This design was run with a modified .lib file in place of the original IHP SG13G2 PDK's. Gate delays, capacitances and power were changed (see the excerpt below), so these are not the results of the original IHP SG13G2. The PDK's .lef, .gds and wire RC files are unchanged.

[src/rtl/hazard_ctrl.sv]
// Hazard/stall controller for the 5-stage MIPS pipeline: multi-cycle load-use
// stalls, multiply/divide busy interlock, jump/branch flushes and a stall counter.
module hazard_ctrl #(
    parameter int LOAD_LAT = 1,
    parameter int MDU_LAT  = 4,
    parameter int CNT_W    = 16
) (
    input  logic             clk,
    input  logic             reset,
    input  logic [4:0]       rs_id,
    input  logic [4:0]       rt_id,
    input  logic [5:0]       opcode_id,
    input  logic [5:0]       funct_id,
    input  logic             ex_mem_read,
    input  logic [4:0]       ex_rt,
    input  logic             ex_mdu_start,
    input  logic             ex_branch_taken,
    output logic             pc_write,
    output logic             if_id_write,
    output logic             if_flush,
    output logic             id_flush,
    output logic             mdu_busy,
    output logic [CNT_W-1:0] stall_cnt
);

    localparam int MDU_W  = $clog2(MDU_LAT + 1);
    localparam int WAIT_W = 3;
    localparam bit MULTI_LOAD = (LOAD_LAT > 1);
    localparam logic [WAIT_W-1:0] WAIT_INIT = WAIT_W'(LOAD_LAT - 1);
    localparam logic [WAIT_W-1:0] WAIT_ONE  = {{(WAIT_W-1){1'b0}}, 1'b1};
    localparam logic [MDU_W-1:0]  MDU_INIT  = MDU_W'(MDU_LAT);
    localparam logic [MDU_W-1:0]  MDU_ONE   = {{(MDU_W-1){1'b0}}, 1'b1};
    localparam logic [CNT_W-1:0]  CNT_ONE   = {{(CNT_W-1){1'b0}}, 1'b1};
    localparam logic [CNT_W-1:0]  CNT_MAX   = {CNT_W{1'b1}};

    // control bundle order: {pc_write, if_id_write, if_flush, id_flush}
    localparam logic [3:0] CTL_RESET  = 4'b0011;
    localparam logic [3:0] CTL_BRANCH = 4'b1111;
    localparam logic [3:0] CTL_STALL  = 4'b0001;
    localparam logic [3:0] CTL_JUMP   = 4'b1110;
    localparam logic [3:0] CTL_NORM   = 4'b1100;

    typedef enum logic [0:0] {IDLE = 1'b0, LWAIT = 1'b1} state_t;

    state_t             state_r;
    logic [WAIT_W-1:0]  wait_cnt_r;
    logic [MDU_W-1:0]   mdu_cnt_r;
    logic [CNT_W-1:0]   stall_cnt_r;

    logic       load_haz_s;
    logic       mdu_busy_s;
    logic       mdu_use_s;
    logic       jump_id_s;
    logic       stall_s;
    logic [3:0] ctl_s;

    // Hazard detection and prioritised pipeline control; reset forces an empty pipeline.
    always_comb begin
        load_haz_s = ex_mem_read && (ex_rt != 5'd0) &&
                     ((rs_id == ex_rt) || (rt_id == ex_rt));
        mdu_busy_s = (mdu_cnt_r != {MDU_W{1'b0}}) || ex_mdu_start;
        mdu_use_s  = (opcode_id == 6'd0) &&
                     ((funct_id == 6'b010000) || (funct_id == 6'b010010) ||
                      (funct_id[5:2] == 4'b0110));
        jump_id_s  = (opcode_id == 6'b000010) || (opcode_id == 6'b000011) ||
                     ((opcode_id == 6'd0) &&
                      ((funct_id == 6'b001000) || (funct_id == 6'b001001)));
        stall_s    = ((state_r == IDLE) && load_haz_s) || (state_r == LWAIT);
        ctl_s      = CTL_NORM;
        if (!reset) begin
            ctl_s = CTL_RESET;
        end else if (ex_branch_taken) begin
            ctl_s = CTL_BRANCH;
        end else if (stall_s || (mdu_busy_s && mdu_use_s)) begin
            ctl_s = CTL_STALL;
        end else if (jump_id_s) begin
            ctl_s = CTL_JUMP;
        end else begin
            ctl_s = CTL_NORM;
        end
    end

    assign {pc_write, if_id_write, if_flush, id_flush} = ctl_s;
    assign mdu_busy  = reset && mdu_busy_s;
    assign stall_cnt = stall_cnt_r;

    // Load-wait FSM: the IDLE hazard cycle plus LOAD_LAT-1 LWAIT cycles give LOAD_LAT stalls.
    always_ff @(posedge clk or negedge reset) begin
        if (!reset) begin
            state_r    <= IDLE;
            wait_cnt_r <= {WAIT_W{1'b0}};
        end else begin
            case (state_r)
                IDLE: begin
                    if (MULTI_LOAD && load_haz_s && !ex_branch_taken) begin
                        state_r    <= LWAIT;
                        wait_cnt_r <= WAIT_INIT;
                    end else begin
                        state_r    <= IDLE;
                        wait_cnt_r <= {WAIT_W{1'b0}};
                    end
                end
                LWAIT: begin
                    if (ex_branch_taken || (wait_cnt_r <= WAIT_ONE)) begin
                        state_r    <= IDLE;
                        wait_cnt_r <= {WAIT_W{1'b0}};
                    end else begin
                        state_r    <= LWAIT;
                        wait_cnt_r <= wait_cnt_r - WAIT_ONE;
                    end
                end
                default: begin
                    state_r    <= IDLE;
                    wait_cnt_r <= {WAIT_W{1'b0}};
                end
            endcase
        end
    end

    // MDU latency counter; a new start restarts it and branch flushes leave it alone.
    always_ff @(posedge clk or negedge reset) begin
        if (!reset) begin
            mdu_cnt_r <= {MDU_W{1'b0}};
        end else if (ex_mdu_start) begin
            mdu_cnt_r <= MDU_INIT;
        end else if (mdu_cnt_r != {MDU_W{1'b0}}) begin
            mdu_cnt_r <= mdu_cnt_r - MDU_ONE;
        end else begin
            mdu_cnt_r <= mdu_cnt_r;
        end
    end

    // Saturating count of cycles in which the PC was held.
    always_ff @(posedge clk or negedge reset) begin
        if (!reset) begin
            stall_cnt_r <= {CNT_W{1'b0}};
        end else if (!ctl_s[3] && (stall_cnt_r != CNT_MAX)) begin
            stall_cnt_r <= stall_cnt_r + CNT_ONE;
        end else begin
            stall_cnt_r <= stall_cnt_r;
        end
    end

endmodule

[config.mk]
export PLATFORM = ihp-sg13g2
export DESIGN_NAME = hazard_ctrl
export DESIGN_NICKNAME = d
export VERILOG_FILES = /design/src/rtl/hazard_ctrl.sv
export SDC_FILE = /design/constraint.sdc
export NUM_CORES = 1
export LEC_CHECK = 0
export ABC_AREA = 1
export BUFFER_PORTS_ARGS = -buffer_cell sg13g2_buf_4
export CORE_MARGIN = 30
export CORE_UTILIZATION = 45
export DETAILED_ROUTE_END_ITERATION = 6
export LIB_FILES = /design/modified/sg13g2_stdcell_typ_1p20V_25C.lib
export PLACE_DENSITY = 0.72
export SLEW_MARGIN = 20
export SYNTH_ARGS = -nofsm -noshare
export SYNTH_HDL_FRONTEND = slang
export SYNTH_SLANG_ARGS = --single-unit
export TNS_END_PERCENT = 50
[constraint.sdc]
create_clock -name clk -period 3.47 [get_ports clk]
set_input_delay 0.1735 -clock clk [delete_from_list [all_inputs] [get_ports clk]]
set_output_delay 0.1735 -clock clk [all_outputs]
set_load 0.01 [all_outputs]
[ihp-sg13g2_excerpts/config.mk]
# Some lines of ihp-sg13g2/config.mk
# A value set with ?= is a default, which the design's own settings replace.
export DONT_USE_CELLS += \
sg13g2_lgcp_1 \
sg13g2_sighold \
sg13g2_slgcp_1 \
sg13g2_dfrbp_2
export CORE_MARGIN ?= 17.5
export PLACE_DENSITY ?= 0.65
export MIN_ROUTING_LAYER    ?= Metal2
export MAX_ROUTING_LAYER    ?= Metal5
[ihp-sg13g2_excerpts/tech.lef]
# Some lines of ihp-sg13g2/lef/sg13g2_tech.lef
LAYER Metal2
  TYPE ROUTING ;
  DIRECTION VERTICAL ;
  PITCH 0.48 ;
  WIDTH 0.20 ;
END Metal2
LAYER Metal3
  TYPE ROUTING ;
  DIRECTION HORIZONTAL ;
  PITCH 0.42 ;
  WIDTH 0.20 ;
END Metal3
LAYER Metal4
  TYPE ROUTING ;
  DIRECTION VERTICAL ;
  PITCH 0.48 ;
  WIDTH 0.20 ;
END Metal4
LAYER Metal5
  TYPE ROUTING ;
  DIRECTION HORIZONTAL ;
  PITCH 0.42 ;
  WIDTH 0.20 ;
END Metal5
# Some lines of ihp-sg13g2/lef/sg13g2_stdcell.lef
SITE CoreSite
  CLASS CORE ;
  SIZE 0.48 BY 3.78 ;
END CoreSite
[ihp-sg13g2_excerpts/setRC.tcl]
# Some lines of ihp-sg13g2/setRC.tcl
# kohm/um and pF/um, for estimates until the routed wires are extracted.
set_layer_rc -layer Metal2 -resistance 2.53519E-03 -capacitance 1.69121E-04
set_layer_rc -layer Metal3 -resistance 1.54329E-03 -capacitance 1.82832E-04
set_layer_rc -layer Metal4 -resistance 6.31424E-04 -capacitance 1.66454E-04
set_layer_rc -layer Metal5 -resistance 6.84051E-04 -capacitance 8.57431E-05
set_wire_rc -signal -resistance 2.07259E-03 -capacitance 1.73072E-04
set_wire_rc -clock -resistance 2.48603E-03 -capacitance 1.44812E-04
[ihp-sg13g2_excerpts/modified/cells.lib]
/* modified .lib: these are not the original PDK's values */
/* An excerpt, not the whole library; the values are the modified ones that the flow read. It holds,
   for a selection of cell families, the type with the most total area after synthesis of run 1.
   Some cells of the worst setup path after synthesis of run 1 are included. Some of that path's
   arcs have their delay table, with only the index points near the path's slews and loads. The
   other tables are samples, cut to their first index points. Everything else is left out. */
/* /design/modified/sg13g2_stdcell_typ_1p20V_25C.lib (modified) */
library (sg13g2_stdcell_typ_1p20V_25C) {
  delay_model : table_lookup;
  capacitive_load_unit (1,pf);
  leakage_power_unit : "1pW";
  time_unit : "1ns";
  voltage_unit : "1V";
  nom_voltage : 1.2;
  power_lut_template (POWER_7x7ds1) {
    variable_1 : input_transition_time;
    variable_2 : total_output_net_capacitance;
  }
  lu_table_template (TIMING_DELAY_7x7ds1) {
    variable_1 : input_net_transition;
    variable_2 : total_output_net_capacitance;
  }
  power_lut_template (passive_POWER_7x1ds1) {
    variable_1 : input_transition_time;
  }
  cell (sg13g2_a21oi_1) {
    area : 9.072;
    cell_leakage_power : 98.4502;
    pin (Y) {
      direction : "output";
      function : "!((A1*A2)+B1)";
      max_capacitance : 0.3;
      timing () {
        related_pin : "A1";
        timing_sense : negative_unate;
        timing_type : combinational;
        cell_rise (TIMING_DELAY_7x7ds1) {
          index_1 ("0.0186, 0.0966");
          index_2 ("0.001, 0.0234, 0.039");
          values ( \
            "0.0455029, 0.173342, 0.260674", \
            "0.0704684, 0.204827, 0.29257" \
          );
        }
      }
    }
    pin (A1) {
      direction : "input";
      capacitance : 0.00289336;
      rise_capacitance : 0.00286648;
      fall_capacitance : 0.00292024;
    }
    pin (A2) {
      direction : "input";
      capacitance : 0.00292751;
      rise_capacitance : 0.00297199;
      fall_capacitance : 0.00288303;
    }
    pin (B1) {
      direction : "input";
      capacitance : 0.00276316;
      rise_capacitance : 0.00283085;
      fall_capacitance : 0.00269548;
    }
  }
  cell (sg13g2_and2_1) {
    area : 9.072;
    cell_leakage_power : 130.73;
    pin (X) {
      direction : "output";
      function : "(A*B)";
      max_capacitance : 0.3;
      timing () {
        related_pin : "A";
        timing_sense : positive_unate;
        timing_type : combinational;
        cell_rise (TIMING_DELAY_7x7ds1) {
          index_1 ("0.0186, 0.0966");
          index_2 ("0.001, 0.0234, 0.039");
          values ( \
            "0.0503861, 0.102662, 0.135877", \
            "0.0748503, 0.127866, 0.161023" \
          );
        }
      }
    }
    pin (A) {
      direction : "input";
      capacitance : 0.00277139;
      rise_capacitance : 0.00277336;
      fall_capacitance : 0.00276941;
    }
    pin (B) {
      direction : "input";
      capacitance : 0.00276437;
      rise_capacitance : 0.00282256;
      fall_capacitance : 0.00270619;
    }
  }
  cell (sg13g2_buf_8) {
    area : 23.5872;
    cell_leakage_power : 1052.89;
    pin (X) {
      direction : "output";
      function : "A";
      max_capacitance : 2.4;
      timing () {
        related_pin : "A";
        timing_sense : positive_unate;
        timing_type : combinational;
        cell_fall (TIMING_DELAY_7x7ds1) {
          index_1 ("0.0186, 0.0966");
          index_2 ("0.001, 0.1872, 0.312");
          values ( \
            "0.064932, 0.132442, 0.169231", \
            "0.103204, 0.17196, 0.208811" \
          );
        }
      }
    }
    pin (A) {
      direction : "input";
      capacitance : 0.00856578;
      rise_capacitance : 0.00870885;
      fall_capacitance : 0.00842272;
    }
  }
  cell (sg13g2_dfrbpq_1) {
    area : 48.9888;
    cell_leakage_power : 684.091;
    pin (Q) {
      direction : "output";
      function : "IQ";
      max_capacitance : 0.3;
      timing () {
        related_pin : "CLK";
        timing_sense : non_unate;
        timing_type : rising_edge;
        cell_rise (TIMING_DELAY_7x7ds1) {
          index_1 ("0.0186, 0.0966");
          index_2 ("0.001, 0.0234, 0.039");
          values ( \
            "0.159438, 0.225987, 0.270169", \
            "0.197761, 0.264896, 0.309197" \
          );
        }
      }
    }
    pin (CLK) {
      direction : "input";
      capacitance : 0.00324053;
      rise_capacitance : 0.00347414;
      fall_capacitance : 0.00296797;
      internal_power () {
        rise_power (passive_POWER_7x1ds1) {
          index_1 ("0.0186, 0.0966, 0.174");
          values ( \
            "0.00872697, 0.0084218, 0.00844265" \
          );
        }
      }
    }
    pin (D) {
      direction : "input";
      capacitance : 0.00166096;
      rise_capacitance : 0.00164915;
      fall_capacitance : 0.00167277;
    }
    pin (RESET_B) {
      direction : "input";
      capacitance : 0.00595139;
      rise_capacitance : 0.00596301;
      fall_capacitance : 0.0059417;
    }
    ff (IQ,IQN) {
      clear : "RESET_B'";
      clocked_on : "CLK";
      next_state : "D";
    }
  }
  cell (sg13g2_inv_1) {
    area : 5.4432;
    cell_leakage_power : 86.9444;
    pin (Y) {
      direction : "output";
      function : "!(A)";
      max_capacitance : 0.3;
      internal_power () {
        related_pin : "A";
        rise_power (POWER_7x7ds1) {
          index_1 ("0.0186, 0.0966");
          index_2 ("0.001, 0.0234, 0.039");
          values ( \
            "0.000986941, 0.00126914, 0.00126526", \
            "0.000986648, 0.00111205, 0.00116188" \
          );
        }
      }
    }
    pin (A) {
      direction : "input";
      capacitance : 0.00278143;
      rise_capacitance : 0.00283162;
      fall_capacitance : 0.00273124;
    }
  }
  cell (sg13g2_inv_2) {
    area : 7.2576;
    pin (Y) {
      direction : "output";
      function : "!(A)";
      max_capacitance : 0.6;
      timing () {
        related_pin : "A";
        timing_sense : negative_unate;
        timing_type : combinational;
        cell_fall (TIMING_DELAY_7x7ds1) {
          index_1 ("0.0966, 0.174, 0.3294");
          index_2 ("0.001, 0.0468");
          values ( \
            "0.0294276, 0.100834", \
            "0.0369475, 0.130023", \
            "0.0463822, 0.173613" \
          );
        }
      }
    }
    pin (A) {
      direction : "input";
      capacitance : 0.00550463;
      rise_capacitance : 0.00560311;
      fall_capacitance : 0.00540615;
    }
  }
  cell (sg13g2_nand2_1) {
    area : 7.2576;
    cell_leakage_power : 74.746;
    pin (Y) {
      direction : "output";
      function : "!(A*B)";
      max_capacitance : 0.3;
    }
    pin (A) {
      direction : "input";
      capacitance : 0.00354969;
      rise_capacitance : 0.003601;
      fall_capacitance : 0.00349839;
    }
    pin (B) {
      direction : "input";
      capacitance : 0.00366309;
      rise_capacitance : 0.00380812;
      fall_capacitance : 0.00351805;
    }
  }
  cell (sg13g2_nand2_2) {
    area : 10.8864;
    pin (Y) {
      direction : "output";
      function : "!(A*B)";
      max_capacitance : 0.6;
      timing () {
        related_pin : "A";
        timing_sense : negative_unate;
        timing_type : combinational;
        cell_fall (TIMING_DELAY_7x7ds1) {
          index_1 ("0.0966, 0.174");
          index_2 ("0.001, 0.0468");
          values ( \
            "0.0559638, 0.195368", \
            "0.0695283, 0.236719" \
          );
        }
      }
    }
    pin (A) {
      direction : "input";
      capacitance : 0.00687769;
      rise_capacitance : 0.00699159;
      fall_capacitance : 0.00676381;
    }
    pin (B) {
      direction : "input";
      capacitance : 0.00702715;
      rise_capacitance : 0.00732134;
      fall_capacitance : 0.00673296;
    }
  }
  cell (sg13g2_nor2_1) {
    area : 7.2576;
    cell_leakage_power : 113.605;
    pin (Y) {
      direction : "output";
      function : "!(A+B)";
      max_capacitance : 0.3;
      timing () {
        related_pin : "B";
        timing_sense : negative_unate;
        timing_type : combinational;
        cell_fall (TIMING_DELAY_7x7ds1) {
          index_1 ("0.0186, 0.0966, 0.174");
          index_2 ("0.001, 0.0234");
          values ( \
            "0.0149183, 0.0501436", \
            "0.0293736, 0.0814511", \
            "0.0370896, 0.104827" \
          );
        }
      }
      internal_power () {
        related_pin : "B";
        rise_power (POWER_7x7ds1) {
          index_1 ("0.0186, 0.0966, 0.174");
          index_2 ("0.001, 0.0234");
          values ( \
            "0.00128822, 0.00152917", \
            "0.00124011, 0.00138309", \
            "0.00132898, 0.00137033" \
          );
        }
      }
    }
    pin (A) {
      direction : "input";
      capacitance : 0.00419614;
      rise_capacitance : 0.00415681;
      fall_capacitance : 0.00423547;
    }
    pin (B) {
      direction : "input";
      capacitance : 0.0040283;
      rise_capacitance : 0.00413002;
      fall_capacitance : 0.00392657;
    }
  }
  cell (sg13g2_nor2_2) {
    area : 10.8864;
    pin (Y) {
      direction : "output";
      function : "!(A+B)";
      max_capacitance : 0.3;
      timing () {
        related_pin : "B";
        timing_sense : negative_unate;
        timing_type : combinational;
        cell_fall (TIMING_DELAY_7x7ds1) {
          index_1 ("0.0966, 0.174, 0.3294");
          index_2 ("0.001, 0.0234");
          values ( \
            "0.0262706, 0.0591939", \
            "0.0330356, 0.0767475", \
            "0.041193, 0.102241" \
          );
        }
      }
    }
    pin (A) {
      direction : "input";
      capacitance : 0.00800858;
      rise_capacitance : 0.00794549;
      fall_capacitance : 0.00807168;
    }
    pin (B) {
      direction : "input";
      capacitance : 0.00773396;
      rise_capacitance : 0.00793655;
      fall_capacitance : 0.00753136;
    }
  }
  cell (sg13g2_o21ai_1) {
    area : 9.072;
    cell_leakage_power : 172.23;
    pin (Y) {
      direction : "output";
      function : "!((A1+A2)*B1)";
      max_capacitance : 0.3;
      timing () {
        related_pin : "A1";
        timing_sense : negative_unate;
        timing_type : combinational;
        cell_rise (TIMING_DELAY_7x7ds1) {
          index_1 ("0.0186, 0.0966");
          index_2 ("0.001, 0.0234, 0.039");
          values ( \
            "0.0842203, 0.28177, 0.41704", \
            "0.120139, 0.3226, 0.458227" \
          );
        }
      }
    }
    pin (A1) {
      direction : "input";
      capacitance : 0.00360756;
      rise_capacitance : 0.00370667;
      fall_capacitance : 0.00350844;
    }
    pin (A2) {
      direction : "input";
      capacitance : 0.00357444;
      rise_capacitance : 0.00377447;
      fall_capacitance : 0.00337442;
    }
    pin (B1) {
      direction : "input";
      capacitance : 0.0034343;
      rise_capacitance : 0.00353059;
      fall_capacitance : 0.00333801;
    }
  }
  cell (sg13g2_or4_1) {
    area : 14.5152;
    cell_leakage_power : 100.528;
    pin (X) {
      direction : "output";
      function : "(A+B+C+D)";
      max_capacitance : 0.3;
      timing () {
        related_pin : "A";
        timing_sense : positive_unate;
        timing_type : combinational;
        cell_rise (TIMING_DELAY_7x7ds1) {
          index_1 ("0.0186, 0.0966");
          index_2 ("0.001, 0.0234");
          values ( \
            "0.0695765, 0.141307", \
            "0.113949, 0.185522" \
          );
        }
      }
    }
    pin (A) {
      direction : "input";
      capacitance : 0.0024067;
      rise_capacitance : 0.00241895;
      fall_capacitance : 0.00239445;
    }
    pin (B) {
      direction : "input";
      capacitance : 0.00232235;
      rise_capacitance : 0.00235499;
      fall_capacitance : 0.00228972;
    }
    pin (C) {
      direction : "input";
      capacitance : 0.00229188;
      rise_capacitance : 0.00233929;
      fall_capacitance : 0.00224448;
    }
    pin (D) {
      direction : "input";
      capacitance : 0.00221553;
      rise_capacitance : 0.00231251;
      fall_capacitance : 0.00211855;
    }
  }
  cell (sg13g2_xor2_1) {
    area : 14.5152;
    cell_leakage_power : 144.157;
    pin (X) {
      direction : "output";
      function : "(A^B)";
      max_capacitance : 0.3;
      timing () {
        related_pin : "A";
        timing_sense : non_unate;
        timing_type : combinational;
        cell_rise (TIMING_DELAY_7x7ds1) {
          index_1 ("0.0186, 0.0966, 0.174");
          index_2 ("0.001, 0.0234");
          values ( \
            "0.0751695, 0.244054", \
            "0.111795, 0.286422", \
            "0.134208, 0.322086" \
          );
        }
      }
    }
    pin (A) {
      direction : "input";
      capacitance : 0.00603253;
      rise_capacitance : 0.00610433;
      fall_capacitance : 0.00596072;
    }
    pin (B) {
      direction : "input";
      capacitance : 0.00539239;
      rise_capacitance : 0.00547761;
      fall_capacitance : 0.00530717;
    }
  }
}
The following results are with the modified .lib, not the original.
---- Word-level counts from Yosys, hierarchy flattened ----
Cells that the tools add are included.
W data, S select, Z words.
cells by class
  $add $sub $neg .......................... 3
  $lt $le $gt $ge ......................... 1
  equality and inequality tests ........... 10
  muxes and demuxes ....................... 10
  bitwise logic cells ..................... 1
  reductions and logical operators ........ 23
operator list
  cell                     number
  $add A16 B1 Y16 const B  1
  $ne A16 B16 Y1 const B   1
  $eq A6 B2 Y1 const B     2
  $eq A6 B4 Y1 const B     2
  $eq A6 B5 Y1 const B     2
  $mux W4                  3
  $eq A5 B5 Y1             2
  $logic_or A1 B1 Y1       10
  $mux W3                  3
  $logic_and A1 B1 Y1      8
  $logic_not A6 Y1         1
  $pmux W3 S2              1
  $sub A3 B1 Y3 const B    2
  $reduce_bool A5 Y1       1
  $eq A4 B3 Y1 const B     1
  $le A3 B1 Y1 const B     1
  $reduce_bool A3 Y1       1
  $mux W2                  1
  $pmux W1 S2              1
  $reduce_bool A2 Y1       1
  $logic_not A1 Y1         1
  $mux W1                  1
  $not A1 Y1               1
word-level totals
  register bits after elaboration ......... 23
  input bits .............................. 32
  word-level logic and storage cells ...... 52

---- Depth between registers and ports, before layout ----
Gate-level depths: netlist of run 1.
  depth after elaboration ................. 11
  depth in mapped cells ................... 13
  mapped depth without buffers ............ 13

---- Least setup slack after synthesis of run 1 ----
OpenSTA, ideal clock, no wires.
  path kind ............................... register to register
  start ................................... reg stall_cnt_r[0], in the netlist stall_cnt[0]
  end ..................................... reg stall_cnt_r[0], in the netlist stall_cnt[0]
  library setup time ...................... 0.120 ns
  data arrival time ....................... 1.320 ns
  data required time ...................... 3.350 ns
  slack ................................... 2.030 ns
  stages on the path, launching flop included .. 13
  clock period less this slack ............ 1.440 ns
  path through ............................ dfrbpq_1 -> nand2_2 -> nor4_2 -> inv_2 -> nor4_2 -> inv_2 -> nor4_2 -> nand2_2 -> nor4_2 -> nor2_2 -> buf_8 -> nor2_1 -> nor2_1
on the way
  cells in the longest elaborated chain, start to end .. 2
RTL lines
  item                                                                     line  RTL
  start, declared                                                          48    logic [CNT_W-1:0] stall_cnt_r;
  start signal, assigned                                                   136   stall_cnt_r <= {CNT_W{1'b0}};
  start signal, assigned                                                   138   stall_cnt_r <= stall_cnt_r + CNT_ONE;
  start signal, assigned                                                   140   stall_cnt_r <= stall_cnt_r;
  parallel branches: the longest is 2 deep, another holds $add A16 B1 Y16  --
Parallel ways; which one is timed is not known.
A chain may end at the register's enable or synchronous reset.

---- Final worst setup path of run 1 ----
  start ................................... reg stall_cnt_r[0], in the netlist stall_cnt[0]
  end ..................................... reg stall_cnt_r[12], in the netlist stall_cnt[12]
The elaborated chain is that of the path after synthesis.

---- The excerpt's cells in the synthesized netlist of run 1 ----
cells by type
  cell             number  total area (um^2)
  dfrbpq_1         23      1126.7
  nor2_1           51      370.1
  inv_1            34      185.1
  xor2_1           10      145.2
  a21oi_1          8       72.6
  buf_8            2       47.2
  nand2_1          4       29.0
  nand2_2          2       21.8
  nor2_2           2       21.8
  and2_1           2       18.1
  inv_2            2       14.5
  or4_1            1       14.5
  o21ai_1          1       9.1
  other types (8)  53      589.7
  total            195     2665.4

---- Worst setup path after synthesis of run 1, arc by arc ----
OpenSTA, ideal clock, no wires.
start of the path
  path kind ............................... register to register
  launch clock arrival .................... 0.0000 ns
arc by arc
  cell      pins    edge in and out  input transition (ns)  fanout  load (pF)  cell delay (ns)
  dfrbpq_1  CLK->Q  rise->rise       0.0000                 5       0.0301     0.2356
  nand2_2   A->Y    rise->fall       0.1325                 4       0.0205     0.1272
  nor4_2    D->Y    fall->rise       0.1022                 4       0.0187     0.1332
  inv_2     A->Y    rise->fall       0.1501                 1       0.0074     0.0467
  nor4_2    D->Y    fall->rise       0.0332                 3       0.0139     0.0986
  inv_2     A->Y    rise->fall       0.1212                 1       0.0074     0.0427
  nor4_2    D->Y    fall->rise       0.0296                 4       0.0180     0.1150
  nand2_2   A->Y    rise->fall       0.1441                 2       0.0112     0.0990
  nor4_2    D->Y    fall->rise       0.0754                 6       0.0331     0.1870
  nor2_2    B->Y    rise->fall       0.2272                 4       0.0202     0.0784
  buf_8     A->X    fall->fall       0.0550                 10      0.0393     0.0968
  nor2_1    B->Y    fall->rise       0.0322                 1       0.0041     0.0396
  nor2_1    B->Y    rise->fall       0.0413                 1       0.0017     0.0203
end of the path
  data arrival time ....................... 1.3202 ns
  data required time ...................... 3.3505 ns
  slack ................................... 2.0303 ns

The following results are with the modified .lib, not the original.
==> results, run 1 <==
- The flow ran to the end, and the final reports show no timing, DRC or antenna violations.
- The max-cap check violation count is 0.
- The H-tree was split into 2 levels.
- Ranked by total cell area, the synthesized netlist is headed by dfrbpq_1 (42%), nor2_1 (14%), nor3_1 (7.5%).
- The number of antenna-violating nets in the routed design is 0.
- Summing all flip-flop and latch instances after layout gives 1130 µm².
- The HPWL after detailed placement is 5.14 mm.
- The tree built by TritonCTS fans out to 23 sinks.
- After clock tree synthesis, the repair step resized 0 gates.
- In the post-route analysis, the smallest setup slack over all paths is 1.73 ns.
- In the synthesized netlist the dominant register cell turns out to be dfrbpq_1.
- At the worst endpoint, the required time is 3.56 ns.
- 0 antenna diodes ended up in the layout.
- The pre-CTS setup slack is 1.75 ns.
- The achievable frequency is 0.575 GHz.
- The global-route wire length before repair is 9.17 mm.
- The largest clock skew in the final design is 0.00326 ns.
- The share of the Yosys chip area taken by registers is 42.3%.
- The total of fill cells in the finished design is 331.
- The flow inserted 0 tap cells.
- The largest voltage drop on the vdd net is 1.73 mV.
- The fraction of power spent switching nets is 35.8%.
- The total net switching power is 0.000286 W.
- The final cycle utilization of the critical path is 50.2%.
- After routing, the total negative slack on setup checks comes to 0 ns.
- The internal portion of the total power is 0.000514 W.
- The total detailed-routing wirelength is 5.90 mm.
- The iteration count of the initial detailed-routing pass is 4.
- The total setup violations reported at the end of the flow is 0.
- STA classifies the critical path endpoint as a flip-flop.
- Sequential cells account for 51.5% of the total power.
- The total grt overflow is 0.
- The critical path is of the flip-flop to flip-flop type.
- The post-synthesis net count is 227.
- The total CTS buffers is 5.
- The post-synthesis cell type with the largest combined area is dfrbpq_1.
- Summed over its instances, the top area cell type makes up 42.3% of the synthesized netlist area.
- Entering global routing, the biggest net connects 9 pins.
- The number of standard-cell rows in the floorplan is 20.
- The count of final max-slew check failures is 0.
- The post-CTS clock slew at the launch and capture registers of the worst setup and hold paths is 0.05 ns.
- The cell count after synthesis is 195.
- The leakage component of the power is 199 nW.
- The per-cell via count in the routed design is 5.46.
- The number of distinct standard cells referenced by the synthesized netlist is 21.
- The number of setup buffers added after CTS is 0.
- The floorplan step defined a die boundary enclosing 18800 µm².
- The routability congestion estimate is 0.574.
- Counting instances in the post-synthesis netlist gives the leading cell types as nor2_1 (51), inv_1 (34), dfrbpq_1 (23).
- For this run, the number of Yosys warnings is 1.
- The routed layout has 1397 vias.
- Per report_power, the combinational group accounts for 34.8% of the total.
- The slew at the pin closest to its max-slew limit is 0.281 ns.
- A synthesized cell averages 13.7 µm².
- The TritonCTS clock tree is built.
- For this block, the initial DRC count from the detailed router was 54.
- For this configuration, the core starts out at a cell density of 46.2%.
- The post-route minimum period is 1.74 ns.
- Measured along the y axis, the die boundary spans 137 µm.
- In this run the horizontal extent of the chip is 137 µm.
- During I/O placement, the number of pins put on the boundary was 53.
- In the final layout, the multi-input gates occupy 1280 µm².
- The combined global-route utilization of all metal layers is 4.32%.
- The initial antenna violation count is 0.
- Dividing the detail-routed wire length by the instance count gives 23.1 µm.
- The power per unit of standard cell area is 229 nW/µm².
- The worst hold path belongs to the class primary input to flip-flop.
- The worst path arrival time is 1.83 ns.
- After the last flow step, the layout net total stands at 289.
- Compared with the post-synthesis result, the final layout area differs by 31.2%.
- The largest fanout on the critical path is 8.
- In this run, post-CTS hold repair placed 0 buffers.
- The ratio of cells with drive above 1 in the final layout is 26.6%.
- The buffer cell driving the clock tree root is buf_4.
- The number of hold-slack violations in the final timing report was 0.
- The kind of start point of the critical path is a flip-flop.
- The clock reaches the later pin of the worst-skew pair after 0.20 ns.
- Setup repair after global routing left no endpoint under its margin.
- The clock network accounts for 13.7% of the total power.
- In this run the standard cell core region covers 5770 µm².
- In this run the tightest slew margin relative to its limit is 88.8%.
- The max-fanout violation count was 0.
- The clock passes through at most 2 buffers.
- The flip-flop and latch count after synthesis is 23.
- The total DRC errors in the routed layout is 0.
- The final hold slack is 0.110 ns.
- The number of port buffers is 52.
- The cell with the most instances after synthesis is nor2_1.
- The via count of the first global-routing pass is 1472.
- The final core utilization is 60.6%.
- The mapped netlist covers 2670 µm².
## critical path, stage by stage (launching register included)
cell,delay [ns]
dfrbpq_1,0.25
nand2_2,0.14
nor4_2,0.15
inv_2,0.06
nor4_2,0.12
inv_2,0.05
nor4_2,0.13
nand2_2,0.11
nor4_2,0.23
nor2_2,0.11
buf_1,0.18
nor2_1,0.07
nor2_1,0.02
## path summary, 6_finish.rpt
path                            slack (ns)       endpoint     startpoint  cells past startpoint
worst min-delay path                  0.11   mdu_cnt_r[0]   ex_mdu_start                      2
worst min register to register        0.28  wait_cnt_r[0]  wait_cnt_r[0]                      1
min in group asynchronous             0.17  wait_cnt_r[1]          reset                      1
worst max-delay path                  1.73  stall_cnt[12]   stall_cnt[0]                     12
max in group asynchronous             2.77   mdu_cnt_r[0]          reset                      3
worst max register to register        1.73  stall_cnt[12]   stall_cnt[0]                     12
## stage by stage
step / cells / cell area (µm²) / total power, W
after floorplan: 195 / 2670 / 0.000563
after global routing: 256 / 3500 / 0.000855
after detailed placement: 250 / 3410 / 0.000700
after CTS: 256 / 3500 / 0.000811
after global placement: 250 / 3410 / 0.000697
final: 256 / 3500 / 0.000800
## registers in the layout (all words and copies together) (netlist names)
signal and flops:
state_r 1, wait_cnt_r 3, mdu_cnt_r 3, stall_cnt 16
## power groups by stage
stage	clock, W	sequential (W)	combinational (W)
6_report	0.000110	0.000412	0.000278
3_3_place_gp	0	0.000417	0.000281
2_1_floorplan	0	0.000417	0.000146
3_5_place_dp	0	0.000418	0.000282
4_1_cts	0.000113	0.000413	0.000285
5_1_grt	0.000124	0.000421	0.000310
## cell type report
class | instances | share of cell area [%]
clock buffers | 6 | 2.49
inverters | 36 | 5.71
multi-input cells | 132 | 36.5
flip-flops and latches | 23 | 32.2
repair buffers | 59 | 23.0
## cells in the final DEF (no fill, tap or decap)
cell / instances
nor2_1: 51
nor4_2: 4
nor2b_1: 7
xor2_1: 10
dfrbpq_1: 23
inv_1: 34
xnor2_1: 8
nor4_1: 8
o21ai_1: 1
nand2_2: 2
and3_1: 1
inv_2: 2
buf_4: 58
nor3_1: 22
or4_1: 1
nand2_1: 4
and2_1: 2
nand3_1: 1
buf_1: 7
nor2_2: 2
a21oi_1: 8
## cell families after synthesis
family / after synthesis / share of synthesized area (%)
flops: 23 / 42.3
buf+inv: 40 / 9.80
simple gates: 105 / 35.1
xor+xnor: 18 / 9.80
compound gates: 9 / 3.06
## per-layer routing
metal / wire (µm) / track usage, % / share of wire [%] / vias to the layer above
Metal1: - / - / - / 755
Metal2: 2690 / 8.91 / 45 / 633
Metal3: 3180 / 8.39 / 54 / 9
Metal4: 35 / 0 / 0.59 / 0
Metal5: 0 / 0 / 0 / -
No activity file was read; power rests on OpenSTA's default activity.
==> run 2, diff against run 1 <==
==> constraint.sdc (replaced) <==
create_clock -name clk -period 1.72 [get_ports clk]
set_input_delay 0.086 -clock clk [delete_from_list [all_inputs] [get_ports clk]]
set_output_delay 0.086 -clock clk [all_outputs]
set_load 0.01 [all_outputs]
The following results are with the modified .lib, not the original.
==> run 2 against run 1 <==
- final cell count increased by 1.2%
- first-iteration DRC count decreased by 7.4%
- setup slack worse by 1.6 ns
- count of clock-buffer cells in the layout unchanged
- worst hold slack worse by 0.086 ns
- largest cell class unchanged
- largest power group unchanged
==> results, run 2 (synthesized netlist as in run 1, its figures left out) <==
- The run finished with clean final reports.
- The category of the worst setup path capture point is a flip-flop.
- The worst path arrival time is 1.63 ns.
- After detailed routing, the average wire length per cell comes to 22.2 µm.
- Once the clock tree was built, the resizer swapped 0 gates to a different size.
- The buffer cell driving the clock tree root is buf_4.
- The clock tree synthesis step divided the H-tree into 2 levels.
- The clock arrives with 0.00327 ns of skew.
- The clock network latency to the later pin of the worst-skew pair is 0.20 ns.
- The design draws 0.00160 W.
- Across the placement rows, the number of tap cells is 0.
- The repair_antennas step left the layout with diodes totalling 0.
- Headroom to the max-slew limit came out at 90.1%.
- The power per unit of standard cell area is 455 nW/µm².
- The max-cap check violation count is 0.
- The number of antenna-violating nets in the routed design is 0.
- The total setup violations reported at the end of the flow is 0.
- Entering global routing, the biggest net connects 9 pins.
- TritonCTS built the clock tree.
- The count of final max-slew check failures is 0.
- The worst setup path is launched from a flip-flop.
- The via count of the first global-routing pass is 1427.
- The number of port buffers is 52.
- Measured along the y axis, the die boundary spans 137 µm.
- The origin of the worst setup path is stall_cnt[0].
- The HPWL after detailed placement is 5.08 mm.
- The signal on the critical path passes through nand2_2 -> nor4_2 -> inv_2 -> nor4_2 -> inv_2 -> nor4_2 -> nand2_2 -> nor4_2 -> buf_1 -> nor3_1 -> nor2_1.
- The number of cells on the worst hold path is 2.
- The worst path required time is 1.81 ns.
- Setup repair after global routing left no endpoint under its margin.
- The setup slack of the worst register-to-register path is 0.17 ns.
- The die covers 18800 µm².
- The post-CTS setup-driven buffer insertion count is 0.
- The library cell used most frequently in the layout, excluding fill and tap cells, is buf_4.
- The endpoint identified for the worst register-to-register timing path is stall_cnt[3].
- Static timing analysis puts the maximum clock frequency at 0.646 GHz.
- The clock drives 23 sinks.
- The total number of vias is 1346.
- For this design the static power due to leakage is 195 nW.
- The total detailed-routing wirelength is 5.76 mm.
- The final cell count without fillers is 259.
- The number of flip-flops under the largest register name is 16.
- The final core utilization is 61.1%.
- The global-route wire length before repair is 8.92 mm.
- Global routing used 4.20% of the available tracks across all layers.
- In this run the count of I/O pins placed on the die edge is 53.
- Clock-pin slew was measured on the worst setup and hold paths at 0.05 ns.
- For this block, the initial DRC count from the detailed router was 50.
- The max-fanout violation count is 0.
- The path with the worst hold slack has its endpoint at mdu_cnt_r[0].
- The final critical path takes up 90.0% of the cycle.
- Row generation in the floorplan step produced 20 rows.
- The total DRC errors in the routed layout is 0.
- For this run, the slowest stage of the critical path takes 0.25 ns.
- The ratio of cells with drive above 1 in the final layout is 26.6%.
- The number of hold-slack violations in the final timing report is 0.
- After the last flow step, the layout net total stands at 292.
- The tightest min-delay check is of the primary input to flip-flop type.
- Subtracting the final worst setup slack from the clock period gives 1.55 ns.
- After detailed placement, the design holds a cell count of 253.
- The worst hold path startpoint is ex_mdu_start.
- The iteration count of the initial detailed-routing pass is 4.
- Compared with the post-synthesis result, the final layout area differs by 32.3%.
- At the end of routability-driven placement, the weighted congestion stood at 0.576.
- The initial antenna violation count is 0.
- For this run the aggregate overflow at the end of global routing stands at 0.
- The maximum clock path buffer count is 2.
- In this run the worst path has a maximum fanout of 8.
- The area of the core is 5770 µm².
- The slowest stage of the critical path is the dfrbpq_1 cell.
- The setup total negative slack is 0 ns.
- Counting cells, the worst reg-to-reg path comes to 11.
- The worst setup path category is flip-flop to flip-flop.
- For this configuration, the core starts out at a cell density of 46.2%.
- In the layout the commonest cells are buf_4 (59), nor2_1 (51), inv_1 (34).
- After clock tree synthesis, the flow added hold-fix buffers numbering 0.
- The most prevalent standard cell on the critical path is nor4_2.
- Buffers inserted during clock tree synthesis total 5.
- In this run the critical register-to-register path is launched from stall_cnt[0].
- The worst-case IR drop observed on VDD is 3.99 mV.
- The die width is 137 µm.
- Using the TritonRoute via totals, the vias-per-cell ratio works out to 5.20.
- For the pin with the worst max-slew slack, the measured transition is 0.249 ns.
-- run 2: layer usage --
layer	global-route usage, %	vias to the layer above	wire [µm]
Metal3	8.52	5	3230
Metal2	8.18	581	2500
Metal1	-	760	-
Metal4	0	0	31
Metal5	0	-	0
-- run 2: layout make-up --
cell class              instances  area (µm²)
multi-input cells             132        1280
fillers                       338        2240
repair buffers                 62         835
inverters                      36         200
clock buffers                   6        87.1
flip-flops and latches         23        1130
-- run 2: how the worst max path moves through the flow --
stage | slack (ns) | depth (start not counted) | end
floorplan | 0.28 | 12 | stall_cnt[0]
global placement | 0.24 | 11 | stall_cnt[9]
detailed placement | 0.17 | 11 | stall_cnt[10]
CTS | 0.16 | 11 | stall_cnt[10]
global route | 0.04 | 11 | stall_cnt[12]
finish | 0.17 | 11 | stall_cnt[3]
-- run 2: critical path, delay by kind of cell, from the launching register on --
| family | cells | cell delay (ns) |
|---|---|---|
| AND/OR/NAND/NOR | 8 | 0.84 |
| flip-flops | 1 | 0.25 |
| buffers and inverters | 3 | 0.33 |
-- run 2: where the power goes --
part	switching [W]	total (W)	internal (W)
Clock	0.000118	0.000215	0.0000960
Sequential	0.000118	0.000836	0.000718
Combinational	0.000328	0.000554	0.000225
Total	0.000565	0.00160	0.00104
-- run 2: stage by stage --
step                hold WS [ns]  instance area (µm²)  worst slack, ns
floorplan                  0.137                 2670            0.280
global placement           0.232                 3440            0.241
detailed placement         0.233                 3440            0.175
CTS                       0.0222                 3530            0.156
global route              0.0152                 3530           0.0367
finish                    0.0240                 3530            0.172
==> run 3, diff against run 2 <==
--- a/config.mk
+++ b/config.mk
@@ -8,10 +8,10 @@
 export ABC_AREA = 1
 export BUFFER_PORTS_ARGS = -buffer_cell sg13g2_buf_4
 export CORE_MARGIN = 30
-export CORE_UTILIZATION = 45
+export CORE_UTILIZATION = 52
 export DETAILED_ROUTE_END_ITERATION = 6
 export LIB_FILES = /design/modified/sg13g2_stdcell_typ_1p20V_25C.lib
-export PLACE_DENSITY = 0.72
+export PLACE_DENSITY = 0.81
 export SLEW_MARGIN = 20
 export SYNTH_ARGS = -nofsm -noshare
 export SYNTH_HDL_FRONTEND = slang
The following results are with the modified .lib, not the original.
==> run 3 against run 2 <==
- final cell count is 0.77% lower
- die area shrank 7.7%
- sequential cell count unchanged
- critical endpoint is now stall_cnt[12]
- largest cell class unchanged
- largest power group unchanged
==> results, run 3 (synthesized netlist as in run 1, its figures left out) <==
- The total number of vias is 1309.
- Summed over all layers, the routed wires come to 5.58 mm.
- After detailed routing, the number of remaining DRC violations is 0.
- Buffers inserted to repair hold after CTS numbered 0.
- The initial antenna violation count is 0.
- The worst path required time is 1.80 ns.
- In the final layout, the share of cells above drive strength 1 is 26.5%.
- For this design the ratio of total power to cell area is 455 nW/µm².
- Post-CTS timing repair inserted 0 buffers for setup.
- The max-cap check violation count is 0.
- 0 antenna diodes ended up in the layout.
- Leaving out fill and tap cells, the most frequent cell in the layout is buf_4.
- The total setup violations reported at the end of the flow is 0.
- For this run, global-route usage on Metal3 was measured as 6.38%.
- The flow ran to the end, and the final reports show no timing, DRC or antenna violations.
- The register with the most flip-flops in the layout has 16 of them.
- The critical path's slowest cell is dfrbpq_1.
- Clock latency on the worst-skew pair, taken at its later pin, is 0.20 ns.
- Across the routed clock network, the largest skew measured is 0.00338 ns.
- The synthesis-to-finish area growth is 31.5%.
- The final core utilization is 72.5%.
- The worst setup path is captured at a flip-flop.
- Once detail routing completed, the nets flagged for antenna violations numbered 0.
- The classification of the worst-slack hold path is primary input to flip-flop.
- The global routing stage identified its most utilized layer as Metal2.
- The kind of start point of the critical path is a flip-flop.
- The setup total negative slack is 0 ns.
- TritonCTS built the clock tree.
- For this design the static power due to leakage is 129 nW.
- The amount of wire on Metal4 after detailed routing is 81 µm.
- The Metal4 track utilization from global routing is 0%.
- Derived from the worst setup path, the maximum achievable clock frequency is 0.644 GHz.
- The routability congestion estimate is 0.484.
- The flow inserted 0 tap cells.
- The most prevalent standard cell on the critical path is nor4_2.
- The library cells used most frequently in the layout, excluding fill and tap cells, are buf_4 (58), nor2_1 (51), inv_1 (34).
- Setup repair after global routing left no endpoint under its margin.
- The TritonCTS sink count is 23.
- Entering global routing, the biggest net connects 9 pins.
- The number of buffer and inverter instances along the worst setup path is 3.
- The final cycle utilization of the critical path is 90.3%.
- The effective utilization at floorplan is 55.1%.
- The iteration count of the initial detailed-routing pass is 4.
- In this run the worst path has a maximum fanout of 7.
- IR analysis of the VDD net gives a maximum drop of 4.09 mV.
- The buffer cell driving the clock tree root is buf_4.
- The total overflow left after global routing is 0.
- After the first detailed-routing iteration, the DRC count stood at 46.
- The cell count of the worst reg-to-reg path is 12.
- The post-CTS clock slew at the launch and capture registers of the worst setup and hold paths is 0.05 ns.
- The total number of nets in the final design is 290.
- The floorplan step defined a core boundary enclosing 4830 µm².
- The standard cell area after detailed placement is 3420 µm².
- On the worst path, the slowest cell contributes a delay of 0.25 ns.
- The global-route wire length before repair is 9.06 mm.
- The count of buffers added on input and output ports is 52.
- The total CTS buffers is 5.
- Data on the critical path arrives at its endpoint at 1.64 ns.
- The total design power is 0.00159 W.
- The cell depth of the worst setup path is 12.
- The die width is 132 µm.
- The cell count after placement is 251.
- The HPWL after detailed placement is 4.93 mm.
- The die span in y is 132 µm.
- The max-fanout violation count is 0.
- The max-slew headroom at the worst pin is 90.6%.
- In this run, post-CTS repair resized a total of 0 instances.
- The number of hold-slack violations in the final timing report is 0.
- The maximum clock path buffer count is 2.
- The slew at the pin closest to its max-slew limit is 0.237 ns.
- The worst setup path category is flip-flop to flip-flop.
- For the finished layout, the period the worst path requires is 1.55 ns.
- The via count of the first global-routing pass is 1427.
- The per-cell via count in the routed design is 5.09.
- The kind of cell with the highest combined delay along the critical path is simple AND/OR/NAND/NOR gates.
- The clock tree synthesis step divided the H-tree into 2 levels.
- The die footprint is 17300 µm².
- The combined global-route utilization of all metal layers is 4.61%.
- In the final routing, the length of wire on Metal2 measures 3.51 mm.
- Once layout is complete, the cells apart from fillers number 257.
- The routing usage on Metal2 is 12.8%.
- The number of cells on the worst hold path is 2.
- The wire length on Metal3 is 1.99 mm.
- Traced cell by cell, the critical path runs through nand2_2 -> nor4_2 -> inv_2 -> nor4_2 -> inv_2 -> nor4_2 -> nand2_2 -> nor4_2 -> nor2_2 -> buf_1 -> nor2_1 -> nor2_1.
- The finished cells cover 3500 µm².
- The mean routed wirelength per cell is 21.7 µm.
- The count of final max-slew check failures is 0.
- The number of top-level pins is 53.
- The floorplan has 18 rows.
-- run 3: changes by cell type in the layout (fill, tap and decap cells not counted), sizes merged --
cell	change
buf	-2
-- run 3: routing by layer --
layer,part of all wire [%],vias to the layer above
Metal5,0,-
Metal4,1.5,0
Metal3,36,6
Metal2,63,541
Metal1,-,762
-- run 3: path summary, 6_finish.rpt --
kind                                from       endpoint  slack, ns
setup / recovery            stall_cnt[0]  stall_cnt[12]       0.17
hold / removal              ex_mdu_start   mdu_cnt_r[0]       0.03
setup reg to reg            stall_cnt[0]  stall_cnt[12]       0.17
hold reg to reg            wait_cnt_r[0]  wait_cnt_r[0]       0.28
max in group asynchronous          reset  stall_cnt[11]       1.10
min in group asynchronous          reset   stall_cnt[2]       0.08
-- run 3: stage by stage --
step / setup WS [ns] / hold WS [ns]
global placement: 0.256 / 0.233
global route: 0.0237 / 0.0157
CTS: 0.164 / 0.0211
detailed placement: 0.177 / 0.235
finish: 0.168 / 0.0279
floorplan: 0.280 / 0.137
-- run 3: cell type report --
| cell class | instances | area, µm² |
|---|---|---|
| repair buffers | 60 | 813 |
| flip-flops and latches | 23 | 1130 |
| inverters | 36 | 200 |
| fillers | 262 | 1330 |
| clock buffers | 6 | 87.1 |
| multi-input cells | 132 | 1280 |
-- run 3: worst reg2reg max path, stage by stage, from the launching register on --
cell      delay (ns)
dfrbpq_1        0.25
nand2_2         0.15
nor4_2          0.15
inv_2           0.05
nor4_2          0.11
inv_2           0.05
nor4_2          0.13
nand2_2         0.11
nor4_2          0.12
nor2_2          0.08
buf_1           0.16
nor2_1          0.06
nor2_1          0.02
-- run 3: power breakdown --
group / switching, W / internal, W
clock: 0.000119 / 0.0000960
combinational: 0.000325 / 0.000224
sequential: 0.000112 / 0.000717
